[src/rtl/nco_phase_accumulator.sv]
// Phase-continuous NCO core for the lock-in reference channels.
// A phase accumulator advances by (freq_active << FREQ_SHIFT) each enabled
// cycle. A new frequency word is adopted only when the accumulator wraps, so
// the reference never jumps mid-period.
//
// Ports:
//   clk, reset_n  - system clock, asynchronous active-low reset
//   freq_word     - requested frequency word (from the control PIO)
//   enable        - accumulator advances while high
//   sync_clear    - synchronous phase restart, loads freq_word immediately
//   phase_i/q     - in-phase / quadrature (+90 deg) phase words
//   ref_i/q       - square references (MSB of the phase words)
//   wrap_pulse    - one-cycle pulse while acc holds a post-overflow value
//   freq_active   - frequency word currently driving the increment
//   freq_pending  - requested word differs from the active word
//   cycle_count   - completed periods, modulo 2^16
module nco_phase_accumulator #(
    parameter int unsigned ACC_W      = 32,
    parameter int unsigned FREQ_W     = 20,
    parameter int unsigned FREQ_SHIFT = 12,
    parameter int unsigned OUT_W      = 12,
    parameter int unsigned RESET_FREQ = 1310
) (
    input  logic              clk,
    input  logic              reset_n,
    input  logic [FREQ_W-1:0] freq_word,
    input  logic              enable,
    input  logic              sync_clear,
    output logic [OUT_W-1:0]  phase_i,
    output logic [OUT_W-1:0]  phase_q,
    output logic              ref_i,
    output logic              ref_q,
    output logic              wrap_pulse,
    output logic [FREQ_W-1:0] freq_active,
    output logic              freq_pending,
    output logic [15:0]       cycle_count
);

    localparam int unsigned CNT_W = 16;

    // Quarter-turn offset: 2^(OUT_W-2)
    localparam logic [OUT_W-1:0] QUAD_OFFSET = {2'b01, {(OUT_W-2){1'b0}}};

    logic [ACC_W-1:0]  acc_q,         acc_d;
    logic [FREQ_W-1:0] freq_active_q, freq_active_d;
    logic              freq_pending_q, freq_pending_d;
    logic [CNT_W-1:0]  cycle_count_q, cycle_count_d;
    logic              wrap_pulse_q,  wrap_pulse_d;

    logic [ACC_W-1:0]  inc_c;
    logic [ACC_W:0]    sum_c;
    logic              carry_c;

    // Phase increment and accumulator sum with carry-out as the wrap flag
    always_comb begin
        inc_c   = ACC_W'(freq_active_q) << FREQ_SHIFT;
        sum_c   = {1'b0, acc_q} + {1'b0, inc_c};
        carry_c = sum_c[ACC_W];
    end

    // Next-state: clear beats advance; frequency swaps only on wrap or zero escape
    always_comb begin
        acc_d         = acc_q;
        freq_active_d = freq_active_q;
        cycle_count_d = cycle_count_q;
        wrap_pulse_d  = 1'b0;

        if (sync_clear) begin
            acc_d         = '0;
            freq_active_d = freq_word;
            cycle_count_d = '0;
        end else begin
            if (enable) begin
                acc_d        = sum_c[ACC_W-1:0];
                wrap_pulse_d = carry_c;
                if (carry_c) begin
                    cycle_count_d = cycle_count_q + CNT_W'(1);
                    freq_active_d = freq_word;
                end
            end
            // A zero increment never wraps, so load a nonzero request directly
            if ((freq_active_q == '0) && (freq_word != '0)) begin
                freq_active_d = freq_word;
            end
        end

        // Compared against the post-edge active word so a load clears it at once
        freq_pending_d = (freq_word != freq_active_d);
    end

    always_ff @(posedge clk or negedge reset_n) begin
        if (!reset_n) begin
            acc_q          <= '0;
            freq_active_q  <= FREQ_W'(RESET_FREQ);
            freq_pending_q <= 1'b0;
            cycle_count_q  <= '0;
            wrap_pulse_q   <= 1'b0;
        end else begin
            acc_q          <= acc_d;
            freq_active_q  <= freq_active_d;
            freq_pending_q <= freq_pending_d;
            cycle_count_q  <= cycle_count_d;
            wrap_pulse_q   <= wrap_pulse_d;
        end
    end

    // Phase words are taps of the accumulator register, no extra pipeline
    always_comb begin
        phase_i = acc_q[ACC_W-1 -: OUT_W];
        phase_q = phase_i + QUAD_OFFSET;
        ref_i   = phase_i[OUT_W-1];
        ref_q   = phase_q[OUT_W-1];
    end

    assign wrap_pulse   = wrap_pulse_q;
    assign freq_active  = freq_active_q;
    assign freq_pending = freq_pending_q;
    assign cycle_count  = cycle_count_q;

endmodule

[config.mk]
export PLATFORM = ihp-sg13g2
export DESIGN_NAME = nco_phase_accumulator
export DESIGN_NICKNAME = d
export VERILOG_FILES = /design/src/rtl/nco_phase_accumulator.sv
export SDC_FILE = /design/constraint.sdc
export NUM_CORES = 1
export LEC_CHECK = 0
export BUFFER_PORTS_ARGS = -buffer_cell sg13g2_buf_2
export CELL_PAD_IN_SITES_DETAIL_PLACEMENT = 2
export CELL_PAD_IN_SITES_GLOBAL_PLACEMENT = 2
export CORE_MARGIN = 20
export CORE_UTILIZATION = 35
export DETAILED_ROUTE_END_ITERATION = 6
export PLACE_DENSITY_LB_ADDON = 0.1
export SETUP_SLACK_MARGIN = 0.15
export SYNTH_ARGS = -nofsm -noshare
export SYNTH_HDL_FRONTEND = slang
export SYNTH_SLANG_ARGS = --single-unit
[constraint.sdc]
create_clock -name clk -period 2.15 [get_ports clk]
set_clock_uncertainty 0.2 [all_clocks]
set_input_delay 0.215 -clock clk [delete_from_list [all_inputs] [get_ports clk]]
set_output_delay 0.215 -clock clk [all_outputs]
set_load 0.01 [all_outputs]
# Word level (Yosys, flattened, before mapping)
# Index checks and enable logic that the tools add are counted.
# classes
add_sub_neg	3
eq_ne	1
muxes	11
n_reduce_logical	6
# op_table
cell	count
$mux 20	4
$mux 32	2
$mux 16	3
$add 32x32->33	1
$logic_not 20->1	1
$ne 20x20->1	1
$reduce_bool 20->1	1
$add 16x1->16 const B	1
$add 12x11->12 const B	1
$reduce_bool 2->1	2
$mux 1	2
$reduce_and 2->1	1
$logic_and 1x1->1	1
# word_totals
regBits	70
inputBits	24
output_inout_bits	64
wordCells	26

# Longest topological paths before layout
# Gate-level depths: netlist of run 1.
# logic_depth
depth_word	6
depth_mapped	14
mapped_depth_nobuf	11

# Worst setup path before layout of run 1
# OpenSTA, ideal clock, no wires.
# synth_timing
kind	reg-to-reg
startpoint	register freq_active_q[5] (netlist: freq_active[5])
endpoint	register freq_pending_q (netlist: freq_pending)
setup_time_ps	127
t_arrival_ps	1652
required_ps	1823
slack_ps	170
path_stages_with_launch	14
path_buffers	2
period_less_slack_ps	1980
path_cell_list	dfrbpq_1 > buf_4 > nand2_2 > nand4_1 > nand4_1 > a21oi_2 > o21ai_1 > and4_2 > a221oi_1 > nor3_1 > buf_4 > a21oi_1 > nor4_1 > a21oi_1
# synth_via
elab_chain_len	6
elab_cells_between_ends	8
cone_classes	1 x add/sub; 1 x eq/ne; 4 x mux; 2 x reduce/logical
# synth_lines
element	line_no	source
start: declaration	45	logic [FREQ_W-1:0] freq_active_q, freq_active_d;
start signal: assignment	94	freq_active_q <= FREQ_W'(RESET_FREQ);
start signal: assignment	100	freq_active_q <= freq_active_d;
$add 32x32->33	57	sum_c = {1'b0, acc_q} + {1'b0, inc_c};
$mux 20	76	if (carry_c) begin
$mux 20	73	if (enable) begin
$mux 20 (*)	82	if ((freq_active_q == '0) && (freq_word != '0)) begin
$mux 20 (*)	68	if (sync_clear) begin
$ne 20x20->1 (*)	88	freq_pending_d = (freq_word != freq_active_d);
net freq_pending_d	46	logic freq_pending_q, freq_pending_d;
end signal: assignment	101	freq_pending_q <= freq_pending_d;
end: declaration	46	
# Mark *: on every way through the listed nets, which the timed path passes. The rest lies on a longest branch.
# A chain may end at the register's enable or synchronous reset.

# Worst setup path in the final report of run 1
# layout_timing
startpoint	register acc_q[23]
endpoint	register freq_active_q[9] (netlist: freq_active[9])
# layout_via
elab_chain_len	5
# layout_lines
element	line_no	source
start: declaration	44	logic [ACC_W-1:0] acc_q, acc_d;
start signal: assignment	93	acc_q <= '0;
start signal: assignment	99	acc_q <= acc_d;
$add 32x32->33	57	
$mux 20	76	
$mux 20	73	
$mux 20	82	
$mux 20	68	
net freq_active_d[9]	45	
# The timed path passes the listed nets, and every way through them passes these cells.

==> results of run 1 <==
[worst max-delay path, stage by stage (launching register included)]
cell and delay, ns:
dfrbpq_2 0.19, o21ai_1 0.11, a221oi_1 0.09, a21o_2 0.18
and2_1 0.09, o21ai_1 0.12, and4_2 0.22, a221oi_1 0.11
nor3_1 0.13, buf_2 0.16, nand2_2 0.15, buf_8 0.13
a22oi_1 0.11, inv_1 0.06
[registers in the layout (all words and copies together) (netlist names)]
register      cells
acc_q            20
cycle_count      16
freq_pending      1
freq_active      20
wrap_pulse        1
[cells by family (layout without fill, tap and decap cells)]
kind of cell / Yosys count / after routing / synth area share, %
and+or+nand+nor: 182 / 182 / 23.3
muxes: 3 / 3 / 0.785
DFF: 58 / 58 / 41.0
AOI/OAI and AO/OA: 83 / 83 / 12.2
buffers and inverters: 104 / 300 / 10.5
xor gates and xnor gates: 58 / 58 / 12.1
[final cells by class]
type                    instances  area, um2  area share, %
multi-input cells             326       3530           36.7
flip-flops and latches         58       2860           29.8
repair buffers                224       2140           22.3
clock buffers                  17        749           7.80
inverters                      53        292           3.04
clock inverters                 6       32.7          0.340
[path summary, 6_finish.rpt]
check                                       end  cells past startpoint       startpoint
worst max-delay path             freq_active[9]                     13        acc_q[23]
worst min-delay path                  acc_q[20]                      4           enable
worst max register to register   freq_active[9]                     13        acc_q[23]
worst min register to register  cycle_count[15]                      2  cycle_count[15]
max in group asynchronous             acc_q[20]                      3          reset_n
min in group asynchronous             acc_q[12]                      2          reset_n
[cell usage after synthesis (all sizes together)]
cell type	count	area, um2
a21o	5	63.5
a21oi	24	223
a221oi	6	87.1
a22oi	22	239
and2	7	63.5
and3	6	76.2
and4	3	45.4
buf	51	443
dfrbpq	58	2840
inv	53	288
mux2	3	54.4
nand2	32	243
nand2b	9	81.6
nand3	15	136
nand3b	4	50.8
nand4	9	98.0
nor2	54	396
nor2b	5	45.4
nor3	12	109
nor4	15	163
o21ai	26	236
or2	8	72.6
or3	3	38.1
xnor2	36	523
xor2	22	319
[power groups by stage]
stage / logic, W / registers, W / clock network, W
after detailed placement: 0.000707 / 0.00169 / 0
final: 0.000872 / 0.00168 / 0.00157
after CTS: 0.000807 / 0.00168 / 0.00159
after global placement: 0.000683 / 0.00168 / 0
after global routing: 0.000955 / 0.00170 / 0.00164
after floorplan: 0.000454 / 0.00167 / 0
[per-layer routing]
layer / vias to the layer above / routed length [um]
Metal1: 2042 / -
Metal2: 1914 / 12100
Metal3: 54 / 8630
Metal4: 6 / 351
Metal5: - / 10
[per-stage QoR]
| step | total power [W] | cells | hold slack (ns) | setup WS (ns) | utilization [%] |
|---|---|---|---|---|---|
| 2_1_floorplan | 0.00212 | 488 | 0.0839 | 0.170 | - |
| 3_3_place_gp | 0.00236 | 585 | 0.116 | 0.0495 | 40.6 |
| 3_5_place_dp | 0.00239 | 585 | 0.127 | -0.0393 | 40.6 |
| 4_1_cts | 0.00407 | 671 | 0.0564 | 0.0281 | 49.2 |
| 5_1_grt | 0.00429 | 684 | 0.0759 | -0.194 | 50.4 |
| 6_report | 0.00412 | 684 | 0.0597 | -0.0305 | 50.4 |
[what timing repair did]
| action | 4_1_cts | 5_1_grt |
|---|---|---|
| resized for setup | 40 | 30 |
| hold buffers | 21 | 0 |
| endpoints found under the hold margin | 24 | 0 |
| pin swaps | 40 | 42 |
| setup buffers | 42 | 13 |
| setup endpoints to repair | 40 | 48 |
==> run metrics, run 1 <==
largest net degree at the start of global routing=17; number of global-route vias before repair=4260; Peak supply drop=15400 uV; clk sinks=58; Final TNS setup=-0.0544 ns; Crit Path Class=reg2reg; DRC viols=0; net switching power=0.00100 W; Metal3 Track Usage GR=12.5%; fill cell count=1247; unrepaired setup endpoints after global routing=yes; setup ws final=-0.0305 ns; Area after DPL=7750 um2; final cycle utilization of the critical path=101%; Crit Path Max Fanout=8; commonest non-fill, non-tap cell in the layout=buf_2; syn_nets=512; #FFs+latches synth=58; count of final setup violators=2; GRT Total Usage=8.41%; Mapped Cells=488; Final nets=704; Tapcells=0; die area=32700 um2; Slew Limit Fails=0; Sw Share=24.3%; CP Launch Type=flop; Initial Util=36.4%; fmax=459 MHz; max-fanout violation count=1; Vias/cell=5.87; P_int=0.00312 W; final wirelength=21100 um; r2r setup slk=-0.03 ns; clk buf depth=2; relative slew slack=89.8%; PD cells=429 nW/um2; Worst-path clk slew=0.03 ns; commonest non-fill, non-tap cells in the layout=102 x buf_2, 90 x buf_1, 57 x inv_1; Die X=181 um; worst slew pin tran=0.255 ns; CTS buffer count=17; sequential fraction of the synthesis area=41.0%; IO Count=88; drt wl/cell=30.9 um; initial antenna violation count=0; via count=4016; Metal2 Usage GRT=22.2%; synthesis-to-finish area growth=38.5%; share of cells above drive strength 1=26.0%; hpwl dp=15200 um; Port Buf Inserts=87; required time of the critical path=2.13 ns; FP Rows=36; CTS tree=built; Pre-antenna DRT Iters=4; Seq pwr share=40.8%; max-cap viol count=0; H-tree levels=4; antenna-violating nets left=0; Core Footprint=19100 um2; routing usage on Metal4=0.150%; violated checks=max-fanout violations, negative setup slack; status=finished with violations; Comb pwr share=21.2%; Syn Area/Cell=14.2 um2; chip height=181 um; Initial DRC Count=173; Cell variety after synth=32; GP Congestion=0.521; Leakage=643 nW; first-pass GRT wire length=31000 um; final instance area=9610 um2; Antenna diodes=0; YS warnings=1; Root Driver=buf_8; Worst-Skew Late Latency=0.29 ns; Critical Path Sink Type=flop; grt ovf=0; Fin. Hold Viols=0; clock share of power=38.0%; Critical Path AT=2.16 ns; Final min period=2.18 ns; Post-Synthesis Cell Area=6940 um2; Min-Delay Path Class=in2reg; global routing's busiest layer=Metal2
(Power assumes the default switching activity.)
==> run 2: changes to the inputs <==
Settings changed: RECOVER_POWER from default to 50.
==> run 2 against run 1 <==
Compared with the run above: the flow still finishes with violations (max-fanout violations, negative setup slack); utilization is 0.10 points lower; cell count stayed put; combinational power hardly changed; sequential share of layout area is 0.062 points higher; critical endpoint unchanged; largest power group unchanged.
==> run metrics, run 2 (same netlist as run 1, synthesis figures left out) <==
status=finished with violations; violated checks=max-fanout violations, negative setup slack; drt wl/cell=30.9 um; FP Rows=36; via count=4048; antenna-violating nets left=0; worst-path cell chain=o21ai_1, a221oi_1, a21o_2, and2_1, o21ai_1, and4_2, a221oi_1, nor3_1, buf_2, nand2_2, buf_8, a22oi_1, inv_1; worst stage delay on the critical path=0.22 ns; worst slew pin tran=0.258 ns; Final nets=704; Initial DRC Count=152; Crit path buffers/inverters=3; H-tree levels=4; Area after DPL=7750 um2; Total Power=0.00412 W; chip height=181 um; slowest CP cell=and4_2; clk sinks=58; Leakage=642 nW; commonest non-fill, non-tap cell in the layout=buf_1; Crit Path Class=reg2reg; max-fanout violation count=1; Vias/cell=5.92; IO Count=88; die area=32700 um2; Port Buf Inserts=87; Antenna diodes=0; hpwl dp=15200 um; hold endpoint=acc_q[20]; final wirelength=21100 um; final instance area=9590 um2; r2r setup slk=-0.03 ns; unrepaired setup endpoints after global routing=yes; Fin. Hold Viols=0; GP Congestion=0.521; fill cell count=1253; CTS tree=built; grt ovf=0; setup ws final=-0.0252 ns; CP startpoint=acc_q[23]; initial antenna violation count=0; Worst-path clk slew=0.03 ns; Critical Path AT=2.15 ns; Peak supply drop=15400 uV; first-pass GRT wire length=31000 um; relative slew slack=89.7%; final cycle utilization of the critical path=101%; PD cells=430 nW/um2; share of cells above drive strength 1=24.4%; DRC viols=0; Worst-Skew Late Latency=0.29 ns; R2R cell count=13; CP Launch Type=flop; Initial Util=36.4%; CTS buffer count=17; Slew Limit Fails=0; Critical Path Sink Type=flop; Core Footprint=19100 um2; max-cap viol count=0; Root Driver=buf_8; Post-Place Setup Slack=-0.0393 ns; Die X=181 um; worst r2r dst=freq_active[9]; clk buf depth=2; Pre-antenna DRT Iters=4; Tapcells=0; number of global-route vias before repair=4260; Min-Delay Path Class=in2reg; fmax=460 MHz; Min-Delay Path Depth=4; Worst Min Path Start=enable; commonest non-fill, non-tap cells in the layout=101 x buf_1, 91 x buf_2, 57 x inv_1; GRT Total Usage=8.41%; largest net degree at the start of global routing=17; Crit Path Max Fanout=8; count of final setup violators=3; required time of the critical path=2.13 ns; Final min period=2.18 ns; RR Startpoint=acc_q[23]; synthesis-to-finish area growth=38.2%; CP top delay family=compound AO/OA/AOI/OAI gates
## run 2: cell types whose count changed in the layout (fill, tap and decap cells not counted)
| cell | change |
|---|---|
| buf_1 | +11 |
| buf_2 | -11 |
## run 2: worst max-delay path by stage
| stage | to | slack (ns) | cells after the start |
|---|---|---|---|
| 3_3_place_gp | freq_pending | 0.05 | 13 |
| 4_1_cts | freq_pending | 0.03 | 13 |
| 6_report | freq_active[9] | -0.03 | 13 |
| 5_1_grt | freq_active[7] | -0.19 | 13 |
| 2_1_floorplan | freq_pending | 0.17 | 13 |
| 3_5_place_dp | cycle_count[10] | -0.04 | 13 |
## run 2: routing by layer
layer   part of all wire (%)  vias up  routed length [um]  global-route usage (%)
Metal5                 0.047        -                  10                       0
Metal4                   1.8        6                 375                   0.150
Metal3                    41       60                8650                    12.5
Metal2                    57     1941               12100                    22.2
Metal1                     -     2041                   -                       -
## run 2: report_power, final
group / internal (W) / total [W] / switching [W]
Sequential: 0.00160 / 0.00168 / 0.0000822
Clock: 0.00112 / 0.00157 / 0.000448
Combinational: 0.000396 / 0.000870 / 0.000474
Total: 0.00312 / 0.00412 / 0.00100
## run 2: tightest hold or removal path: stages
cell     delay, ns
buf_2         0.12
nand3_1       0.07
xnor2_1       0.08
nor2_1        0.03
## run 2: what timing repair did
item / CTS / global route
hold buffers: 21 / 0
endpoints found under the hold margin: 24 / 0
gates resized for setup: 40 / 30
pin swaps: 40 / 42
setup buffers: 42 / 13
endpoints found under the setup margin: 40 / 48
## run 2: metrics by stage
stage / hold WS [ns] / TNS (ns) / util (%) / std cells
detailed placement: 0.127 / -0.117 / 40.6 / 585
CTS: 0.0564 / 0 / 49.2 / 671
floorplan: 0.0839 / 0 / - / 488
finish: 0.0600 / -0.0489 / 50.3 / 684
global route: 0.0759 / -4.42 / 50.3 / 684
global placement: 0.116 / 0 / 40.6 / 585
## run 2: area by class of cell
| class | instances | area, um2 | share of cell area (%) |
|---|---|---|---|
| Clock buffer | 17 | 749 | 7.82 |
| Timing Repair Buffer | 224 | 2120 | 22.2 |
| Inverter | 53 | 292 | 3.05 |
| Multi-Input combinational cell | 326 | 3530 | 36.8 |
| Sequential cell | 58 | 2860 | 29.8 |
| Clock inverter | 6 | 32.7 | 0.341 |
==> run 3: changes to the inputs <==
Settings changed: CTS_BUF_LIST from default to sg13g2_buf_8 sg13g2_buf_16, SKIP_LAST_GASP from default to 1.
==> run 3 against run 2 <==
Compared with the run above: the flow still finishes with violations (max-fanout violations, negative setup slack); clock-buffer cell count unchanged; combinational power down 2.5%; register-to-register slack about the same; via count down 0.27%; sequential power about the same; worst hold slack better by 0.0018 ns; critical path depth unchanged; cell count unchanged; sequential share of layout area up 0.12 points; critical path type unchanged.
==> run metrics, run 3 (same netlist as run 1, synthesis figures left out) <==
DRC viols=0; first-pass GRT wire length=31000 um; Core Footprint=19100 um2; P_int=0.00310 W; clock share of power=38.2%; Final min period=2.18 ns; drt wl/cell=30.6 um; Antenna diodes=0; Vias/cell=5.90; Pre-antenna DRT Iters=4; Initial Util=36.4%; Leakage=644 nW; hold endpoint=acc_q[20]; worst r2r dst=freq_active[9]; required time of the critical path=2.12 ns; worst slew pin tran=0.262 ns; clk buf depth=2; RR Startpoint=acc_q[23]; die area=32700 um2; GRT Total Usage=8.41%; Area after DPL=7750 um2; r2r setup slk=-0.03 ns; fill cell count=1252; share of cells above drive strength 1=24.0%; commonest non-fill, non-tap cell in the layout=buf_1; relative slew slack=89.5%; max-cap viol count=0; unrepaired setup endpoints after global routing=yes; grt ovf=0; Slew Limit Fails=0; Total Power=0.00410 W; chip height=181 um; hpwl dp=15200 um; Seq pwr share=41.1%; count of final setup violators=4; Crit Path Max Fanout=8; CTS buffer count=17; Tapcells=0; Sw Share=24.4%; Peak supply drop=16400 uV; GP Congestion=0.521; worst-path cell chain=o21ai_1, a221oi_1, a21o_2, and2_1, o21ai_1, and4_2, a221oi_1, nor3_1, buf_2, nand2_2, buf_8, a22oi_1, inv_1; Root Driver=buf_8; Worst-path clk slew=0.03 ns; via count=4037; clk sinks=58; PD cells=429 nW/um2; setup ws final=-0.0342 ns; final instance area=9550 um2; final wirelength=20900 um; fmax=458 MHz; R2R cell count=13; max-fanout violation count=1; FP Rows=36; CP Launch Type=flop; Post-Place Setup Slack=-0.0393 ns; commonest non-fill, non-tap cells in the layout=103 x buf_1, 91 x buf_2, 57 x inv_1; IO Count=88; Fin. Hold Viols=0; Worst-Skew Late Latency=0.29 ns; H-tree levels=4; slowest CP cell=and4_2; number of global-route vias before repair=4260; worst stage delay on the critical path=0.22 ns; Layout Cells excl Fill=684; Initial DRC Count=181; Crit Path Class=reg2reg; final cycle utilization of the critical path=102%; Final nets=704; antenna-violating nets left=0; Critical Path AT=2.16 ns; net switching power=0.000999 W; placed cell count=585; Worst Min Path Start=enable; largest net degree at the start of global routing=17; Comb pwr share=20.7%; initial antenna violation count=0; CTS tree=built; violated checks=max-fanout violations, negative setup slack; status=finished with violations; Port Buf Inserts=87; Min-Delay Path Depth=4; Die X=181 um; synthesis-to-finish area growth=37.7%; Min-Delay Path Class=in2reg; Critical Path Sink Type=flop
[run 3: changes by cell type in the layout (fill, tap and decap cells not counted)]
cell / previous run / this run
buf_1: 101 / 103
buf_8: 8 / 6
a21oi_1: 13 / 14
a21oi_2: 11 / 10
[run 3: final cells by class]
| class | instances | area [um2] | area share [%] |
|---|---|---|---|
| Multi-Input combinational cell | 326 | 3520 | 36.9 |
| Sequential cell | 58 | 2860 | 29.9 |
| Clock inverter | 6 | 32.7 | 0.342 |
| Inverter | 53 | 292 | 3.06 |
| Timing Repair Buffer | 224 | 2090 | 21.9 |
| Clock buffer | 17 | 749 | 7.85 |
[run 3: critical path: cells and delay by family, from the launching register on]
family | cells | cell delay [ns]
DFF | 1 | 0.19
AOI/OAI and AO/OA | 6 | 0.73
buffers and inverters | 3 | 0.35
and+or+nand+nor | 4 | 0.59
[run 3: power by group through the flow]
stage | registers [W] | logic (W) | clock network, W
after floorplan | 0.00167 | 0.000454 | 0
after global placement | 0.00168 | 0.000683 | 0
after detailed placement | 0.00169 | 0.000707 | 0
after CTS | 0.00168 | 0.000807 | 0.00159
after global routing | 0.00170 | 0.000929 | 0.00164
final | 0.00168 | 0.000848 | 0.00157
[run 3: how the worst max path moves through the flow]
| stage | startpoint | to | slack, ns | cells after the start |
|---|---|---|---|---|
| 3_3_place_gp | freq_active[11] | freq_pending | 0.05 | 13 |
| 3_5_place_dp | acc_q[12] | cycle_count[10] | -0.04 | 13 |
| 4_1_cts | acc_q[23] | freq_pending | 0.03 | 13 |
| 5_1_grt | acc_q[23] | freq_active[7] | -0.19 | 13 |
| 6_report | acc_q[23] | freq_active[9] | -0.03 | 13 |
| 2_1_floorplan | freq_active[5] | freq_pending | 0.17 | 13 |
[run 3: what timing repair did]
action / CTS / global route
setup endpoints to repair: 40 / 48
setup buffers: 42 / 13
gates resized for setup: 40 / 25
endpoints found under the hold margin: 24 / 0
pin swaps: 40 / 42
hold buffers: 21 / 0
[run 3: per-layer routing]
metal	vias up	global-route usage, %	wire [um]
Metal5	-	0	0
Metal4	0	0.150	284
Metal3	55	12.5	8610
Metal2	1943	22.2	12000
Metal1	2039	-	-
[run 3: stage by stage]
stage	hold slack [ns]	util (%)	setup TNS [ns]
CTS	0.0564	49.2	0
global placement	0.116	40.6	0
finish	0.0619	50.1	-0.0824
floorplan	0.0839	-	0
global route	0.0759	50.1	-4.43
detailed placement	0.127	40.6	-0.117
